===== src/rtl/mem_arb_pkg.sv =====
// Shared types and constants for the LEGv8 shared memory-port arbiter.
// Requester IDs double as the last-grant pointer encoding.
package mem_arb_pkg;

  typedef enum logic [1:0] {
    IDLE   = 2'd0,
    ACCESS = 2'd1,
    WAIT   = 2'd2,
    RESP   = 2'd3
  } state_t;

  typedef enum logic {
    REQ_IF = 1'b0,
    REQ_DM = 1'b1
  } req_id_t;

  localparam logic [1:0] SZ_B = 2'b00;
  localparam logic [1:0] SZ_H = 2'b01;
  localparam logic [1:0] SZ_W = 2'b10;
  localparam logic [1:0] SZ_D = 2'b11;

  localparam int CNT_W = 4;

endpackage


===== src/rtl/mem_align_check.sv =====
// Natural-alignment check for a single access: byte always legal,
// half/word/double need their low address bits clear.
module mem_align_check
  import mem_arb_pkg::*;
(
  input  logic [1:0] size,
  input  logic [2:0] addr_lo,
  output logic       misaligned
);

  always_comb begin
    misaligned = 1'b0;
    case (size)
      SZ_H:    misaligned = addr_lo[0];
      SZ_W:    misaligned = |addr_lo[1:0];
      SZ_D:    misaligned = |addr_lo;
      default: misaligned = 1'b0;
    endcase
  end

endmodule


===== src/rtl/mem_port_arbiter.sv =====
// Arbitrates the fetch and data paths onto one fixed-latency synchronous
// memory port and returns completion through a req/ack handshake.
module mem_port_arbiter
  import mem_arb_pkg::*;
#(
  parameter int ADDR_W = 64,
  parameter int DATA_W = 64,
  parameter int LAT    = 1
) (
  input  logic              clock,
  input  logic              reset,
  input  logic              if_req,
  input  logic [ADDR_W-1:0] if_addr,
  output logic              if_ack,
  output logic [31:0]       if_rdata,
  output logic              if_err,
  input  logic              dm_req,
  input  logic              dm_we,
  input  logic [1:0]        dm_size,
  input  logic [ADDR_W-1:0] dm_addr,
  input  logic [DATA_W-1:0] dm_wdata,
  output logic              dm_ack,
  output logic [DATA_W-1:0] dm_rdata,
  output logic              dm_err,
  output logic              mem_en,
  output logic              mem_we,
  output logic [1:0]        mem_size,
  output logic [ADDR_W-1:0] mem_addr,
  output logic [DATA_W-1:0] mem_wdata,
  input  logic [DATA_W-1:0] mem_rdata,
  output logic [1:0]        dbg_state
);

  // Handshake: a requester raises req with stable operands and holds both
  // until its ack; ack is a single-cycle pulse carrying rdata and err.
  // A req still high in the cycle after ack is treated as a new request.

  state_t            state_q, state_d;
  req_id_t           last_q, gnt_q, sel_id;
  logic              any_req;
  logic [ADDR_W-1:0] sel_addr;
  logic [1:0]        sel_size;
  logic              sel_we;
  logic [DATA_W-1:0] sel_wdata;
  logic              sel_misaligned;
  logic              lat_we;
  logic [1:0]        lat_size;
  logic              err_q;
  logic [CNT_W-1:0]  cnt_q;
  logic [31:0]       if_rdata_q;
  logic [DATA_W-1:0] dm_rdata_q;
  logic [DATA_W-1:0] rdata_ext;

  // Round-robin only matters on a tie; a lone requester always wins.
  always_comb begin
    sel_id    = REQ_IF;
    any_req   = if_req | dm_req;
    if (if_req && dm_req) begin
      sel_id = (last_q == REQ_IF) ? REQ_DM : REQ_IF;
    end else if (dm_req) begin
      sel_id = REQ_DM;
    end
    sel_addr  = if_addr;
    sel_size  = SZ_W;
    sel_we    = 1'b0;
    sel_wdata = '0;
    if (sel_id == REQ_DM) begin
      sel_addr  = dm_addr;
      sel_size  = dm_size;
      sel_we    = dm_we;
      sel_wdata = dm_wdata;
    end
  end

  mem_align_check u_align (
    .size       (sel_size),
    .addr_lo    (sel_addr[2:0]),
    .misaligned (sel_misaligned)
  );

  always_comb begin
    state_d = state_q;
    case (state_q)
      IDLE:    if (any_req) state_d = sel_misaligned ? RESP : ACCESS;
      ACCESS:  state_d = WAIT;
      WAIT:    if (cnt_q == '0) state_d = RESP;
      RESP:    state_d = IDLE;
      default: state_d = IDLE;
    endcase
  end

  always_ff @(posedge clock or negedge reset) begin
    if (!reset) state_q <= IDLE;
    else        state_q <= state_d;
  end

  // Loads are zero-extended by size; the memory already right-justifies.
  always_comb begin
    rdata_ext = '0;
    case (lat_size)
      SZ_B:    rdata_ext[7:0]  = mem_rdata[7:0];
      SZ_H:    rdata_ext[15:0] = mem_rdata[15:0];
      SZ_W:    rdata_ext[31:0] = mem_rdata[31:0];
      default: rdata_ext       = mem_rdata;
    endcase
  end

  always_ff @(posedge clock or negedge reset) begin
    if (!reset) begin
      last_q     <= REQ_IF;
      gnt_q      <= REQ_IF;
      lat_we     <= 1'b0;
      lat_size   <= SZ_B;
      err_q      <= 1'b0;
      cnt_q      <= '0;
      if_rdata_q <= '0;
      dm_rdata_q <= '0;
      mem_en     <= 1'b0;
      mem_we     <= 1'b0;
      mem_size   <= SZ_B;
      mem_addr   <= '0;
      mem_wdata  <= '0;
    end else begin
      case (state_q)
        IDLE: begin
          if (any_req) begin
            gnt_q    <= sel_id;
            lat_we   <= sel_we;
            lat_size <= sel_size;
            err_q    <= sel_misaligned;
            // A rejected access must leave the memory bus untouched.
            if (!sel_misaligned) begin
              mem_en    <= 1'b1;
              mem_we    <= sel_we;
              mem_size  <= sel_size;
              mem_addr  <= sel_addr;
              mem_wdata <= sel_wdata;
            end
          end
        end
        ACCESS: begin
          mem_en <= 1'b0;
          cnt_q  <= CNT_W'(LAT - 1);
        end
        WAIT: begin
          if (cnt_q == '0) begin
            if (!lat_we) begin
              if (gnt_q == REQ_IF) if_rdata_q <= mem_rdata[31:0];
              else                 dm_rdata_q <= rdata_ext;
            end
          end else begin
            cnt_q <= cnt_q - 1'b1;
          end
        end
        RESP: begin
          last_q <= gnt_q;
          err_q  <= 1'b0;
        end
        default: ;
      endcase
    end
  end

  assign if_ack    = (state_q == RESP) && (gnt_q == REQ_IF);
  assign dm_ack    = (state_q == RESP) && (gnt_q == REQ_DM);
  assign if_err    = if_ack & err_q;
  assign dm_err    = dm_ack & err_q;
  assign if_rdata  = if_rdata_q;
  assign dm_rdata  = dm_rdata_q;
  assign dbg_state = state_q;

endmodule


===== config.mk =====
export PLATFORM = ihp-sg13g2
export DESIGN_NAME = mem_port_arbiter
export DESIGN_NICKNAME = d
export VERILOG_FILES = /design/src/rtl/mem_arb_pkg.sv /design/src/rtl/mem_align_check.sv /design/src/rtl/mem_port_arbiter.sv
export SDC_FILE = /design/constraint.sdc
export NUM_CORES = 1
export LEC_CHECK = 0
export ABC_CLOCK_PERIOD_IN_PS = 2600
export BUFFER_PORTS_ARGS = -buffer_cell sg13g2_buf_1
export CELL_PAD_IN_SITES_DETAIL_PLACEMENT = 0
export CELL_PAD_IN_SITES_GLOBAL_PLACEMENT = 1
export CORE_ASPECT_RATIO = 0.7
export CORE_MARGIN = 30
export CORE_UTILIZATION = 42
export CTS_BUF_LIST = sg13g2_buf_4 sg13g2_buf_8 sg13g2_buf_16
export CTS_CLUSTER_SIZE = 4
export DETAILED_ROUTE_END_ITERATION = 12
export PLACE_DENSITY_LB_ADDON = 0.1
export SLEW_MARGIN = 20
export SYNTH_ARGS = -nofsm -noshare
export SYNTH_HDL_FRONTEND = slang
export SYNTH_SLANG_ARGS = --single-unit

===== constraint.sdc =====
create_clock -name clock -period 2.6 [get_ports clock]
set_input_delay 0.13 -clock clock [delete_from_list [all_inputs] [get_ports clock]]
set_output_delay 0.13 -clock clock [all_outputs]
set_load 0.1 [all_outputs]

==> metrics list <==
* Final antenna-violating net count: 0
- Setup repair after global routing left no endpoint under its margin.
- Max Fanout on Critical Path: 8
- Share of final-layout standard cells stronger than drive strength 1: 4.45%
- Total Routed Length: 71600 um
- After floorplanning, the core was divided into 50 placement rows.
* Largest net degree at the start of global routing: 17
- Sort of element at the end of the critical path: primary output
- Summing the areas of all xor and xnor instances in the mapped netlist gives 0% of the synthesized area.
* Power per cell area: 672 nW/um^2
* Clock transition time at the flip-flop clock pins of the worst setup and hold paths: 0.02 ns
- The number of max-fanout violations in the final report is 1.
- The netlist uses 29 different library cells.
- Routability-driven placement finished with a final weighted congestion of 0.617.
- The flow ran to the end, but the final reports show violations.
- TritonCTS built the clock tree.
* Via count of the first global-routing pass: about 13000
- The first detailed-routing pass took 5 iterations.
* Combinational family with the most area after synthesis: compound AO/OA/AOI/OAI gates
- The cell count after synthesis came out at 1255.
- Port Buffers: 496
- Wire length of the first global-routing pass: 103000 um
* Fmax achieved: 568 MHz
- The initial antenna violation count was 0.
- The HPWL after detailed placement is 58100 um.
- Worst-case reg-to-reg path depth: 6
* Placeable Area: 51400 um^2
- Net count after synthesis: about 1500
* Startpoint-to-endpoint class of the critical path: reg2out
* Signed area change from the synthesized netlist to the final layout: 44.4%
- Reg-to-Reg End: dm_rdata[34]
* Basic-gate share of the synthesized area counting and, or, nand and nor cells: ~16%
* End-of-flow core utilization: around three fifths
- TritonCTS created 77 clock buffers.
- Horizontal die dimension: 333 um
* Max incr delay on CP: 0.35 ns
* CP arrival: 1.63 ns
* Post-synthesis compound-gate area fraction: 19.0%
* Hold Path Class: in2reg
- Wire length per cell: 35.0 um
- Metal4 wire length: 1720 um
- Final setup slack of the worst path: 0.839 ns
- Average instance area after synthesis: 17.4 um^2
- Die area: 83500 um^2
- Start point of the worst hold path: dm_wdata[44]
- Once the clock tree was built, the setup fixing pass inserted 0 buffers.
- Final Cycle Share: between 60 and 70%
* Clock Latency Late Sink: 0.39 ns
* Worst Tran Pin Value: ~0.53 ns
- Total global-route track usage: 10.9%
- The net count of the finished layout is 2308.
- Using the TritonRoute via totals, the vias-per-cell ratio works out to 6.13.
- Largest buffer count on any clock path: 3
- Area contributors post-synth: sg13g2_dfrbpq_1 (54%), sg13g2_o21ai_1 (8.0%), sg13g2_a221oi_1 (4.4%)
* Max stage delay cell, worst path: sg13g2_buf_1
- Synthesis inferred 240 register bits.
- The final reports fail on fanout limit.
- Global Route Metal4 Usage: 0.349%
- Share of the synthesized area in the top cell type: around 54%
* Fraction of Metal3 tracks used by global routing: 18.1%
- Remaining routing DRC violations: 0
- Count of antenna diodes in the layout: 0
- For hold timing, the worst endpoint is mem_wdata[44].
- Across the run, the number of max-cap violations was 0.
- In this run the number of H-tree levels came out at 4.
* Root cell of the clock tree: sg13g2_buf_8
- The worst register-to-register path begins at dbg_state[0].
- Origin of the worst setup path: dbg_state[1]
* Post-synthesis sequential area ratio: 53.7%
- Tap insertion was completed with 0 tapcells.
- VDD sags by at most 9590 uV.
- Final setup skew: 0.00700 ns
- STA classifies the critical path startpoint as a register.
- Post-route cell area: 31600 um^2
* Vias post-DR: 12500
* Most common cell type on the critical path: sg13g2_buf_1
* Minimum period implied by the final worst setup slack: 1.76 ns
- Total clock sinks: 240
* Total negative setup slack: 0 ns
* Leakage dissipation: 1500 nW
- Final Hold Fails: 0
- For this run, the number of Yosys warnings is 1.
- Data on the critical path is required at its endpoint by ~2.5 ns.
- OpenSTA, run right after detailed placement, puts the worst setup slack at 0.895 ns.
- Metal3 wirelength from detailed routing: ~33000 um
- In this run the tightest slew margin relative to its limit is 78.9%.
- In the final routing, the length of wire on Metal2 measures ~37000 um.
* Floorplan die height: 251 um
* Netlist area before placement: 21900 um^2
- Predominant post-synthesis flop cell: sg13g2_dfrbpq_1
* Initial Utilization: 42.5%
- Number of top-level pins: 497
- Multiplexer fraction of the synthesized cell area: 3.32%
- Ordered cell list for the critical path: buf_1 > nand2_1 > nor2_1 > and2_1 > buf_1
- Hold timing on the final database bottoms out at a slack of 0.0332 ns.
* Worst hold path depth: 4
* Number of pins exceeding their max-slew limit in the final report: 0
* Most common library cells after synthesis: sg13g2_dfrbpq_1 (240), sg13g2_o21ai_1 (194), sg13g2_nand2_1 (122), sg13g2_buf_1 (105), sg13g2_inv_1 (74)
- Of all cell types, the one taking the most synthesized area is sg13g2_dfrbpq_1.
* DRC violation total after the first TritonRoute iteration: a little under 800
- Setup violations remaining at the end of the flow were counted as 0.
* Post-place instance area: roughly 26000 um^2
* GRT Residual Overflow: 0
- The worst register-to-register path has a setup slack of 0.93 ns.
* Metal2 Track Usage GR: a little over a quarter
- Most congested layer reported by global routing: Metal2
- Leading cell type by number of instances after synthesis: sg13g2_dfrbpq_1
stage by stage:
| step | instances | power, mW |
|---|---|---|
| after global placement | 1850 | 15.1 |
| final | 2047 | 21.2 |
| after CTS | 2045 | 21.3 |
| after global routing | 2047 | 22.0 |
| after floorplan | 1255 | 13.4 |
| after detailed placement | 1850 | 15.1 |
critical path, delay by kind of cell, from the launching register on:
family,cells,cell delay [ns]
and+or+nand+nor,3,0.53
buffers and inverters,2,0.52
DFF,1,0.20
cell families after synthesis:
group	Yosys count
DFF	240
muxes	40
buffers and inverters	225
AOI/OAI and AO/OA	404
and+or+nand+nor	346
state kept, by name, indices dropped and copies added (netlist names), 2 cells and up:
name / cells
dbg_state: 2
mem_wdata: 64
lat_size: 2
cnt_q: 4
dm_rdata: 64
mem_addr: 64
if_rdata: 32
mem_size: 2
placed cells by master (no fill, tap or decap):
| cell type | n |
|---|---|
| sg13g2_a21o_1 | 4 |
| sg13g2_a21oi_1 | 71 |
| sg13g2_a221oi_1 | 66 |
| sg13g2_a22oi_1 | 69 |
| sg13g2_and2_1 | 5 |
| sg13g2_and3_1 | 65 |
| sg13g2_and4_1 | 66 |
| sg13g2_buf_1 | 740 |
| sg13g2_buf_16 | 80 |
| sg13g2_buf_2 | 4 |
| sg13g2_buf_8 | 3 |
| sg13g2_dfrbpq_1 | 240 |
| sg13g2_dlygate4sd3_1 | 116 |
| sg13g2_inv_1 | 74 |
| sg13g2_mux2_1 | 40 |
| sg13g2_nand2_1 | 122 |
| sg13g2_nand2b_2 | 1 |
| sg13g2_nand3_1 | 66 |
| sg13g2_nand3b_1 | 1 |
| sg13g2_nand4_1 | 1 |
| sg13g2_nor2_1 | 4 |
| sg13g2_nor2b_1 | 1 |
| sg13g2_nor2b_2 | 1 |
| sg13g2_nor3_1 | 2 |
| sg13g2_nor3_2 | 1 |
| sg13g2_nor4_1 | 2 |
| sg13g2_nor4_2 | 1 |
| sg13g2_o21ai_1 | 194 |
| sg13g2_or2_1 | 7 |
final cells by class:
type	instances	area [um^2]
Sequential cell	240	11800
Inverter	74	403
Multi-Input combinational cell	790	8430
Fill cell	2650	19800
Clock buffer	81	3650
Timing Repair Buffer	862	7350
worst max-delay path by stage:
stage | end | slack, ns | cells past startpoint
6_report | if_err | 0.84 | 5
5_1_grt | if_err | 0.66 | 5
4_1_cts | if_err | 0.78 | 5
3_5_place_dp | mem_addr[42] | 0.89 | 10
3_3_place_gp | mem_addr[43] | 0.92 | 10
2_1_floorplan | if_err | 0.53 | 4
where the power goes:
group / internal (mW) / total [mW] / switching [mW]
Combinational: 1.59 / 8.04 / 6.45
Clock: 4.48 / 6.05 / 1.57
Sequential: 6.66 / 7.16 / 0.492
Total: 12.7 / 21.2 / 8.51
what timing repair did:
item,in CTS,in global routing
resized for setup,0,0
hold endpoints to repair,146,2
hold buffers,114,2
per-layer routing:
layer,up-vias,share of wire [%]
Metal1,6349,-
Metal3,241,46
Metal4,0,2.4
Metal5,-,0
Metal2,5953,52
No activity file was read; power rests on OpenSTA's default activity.
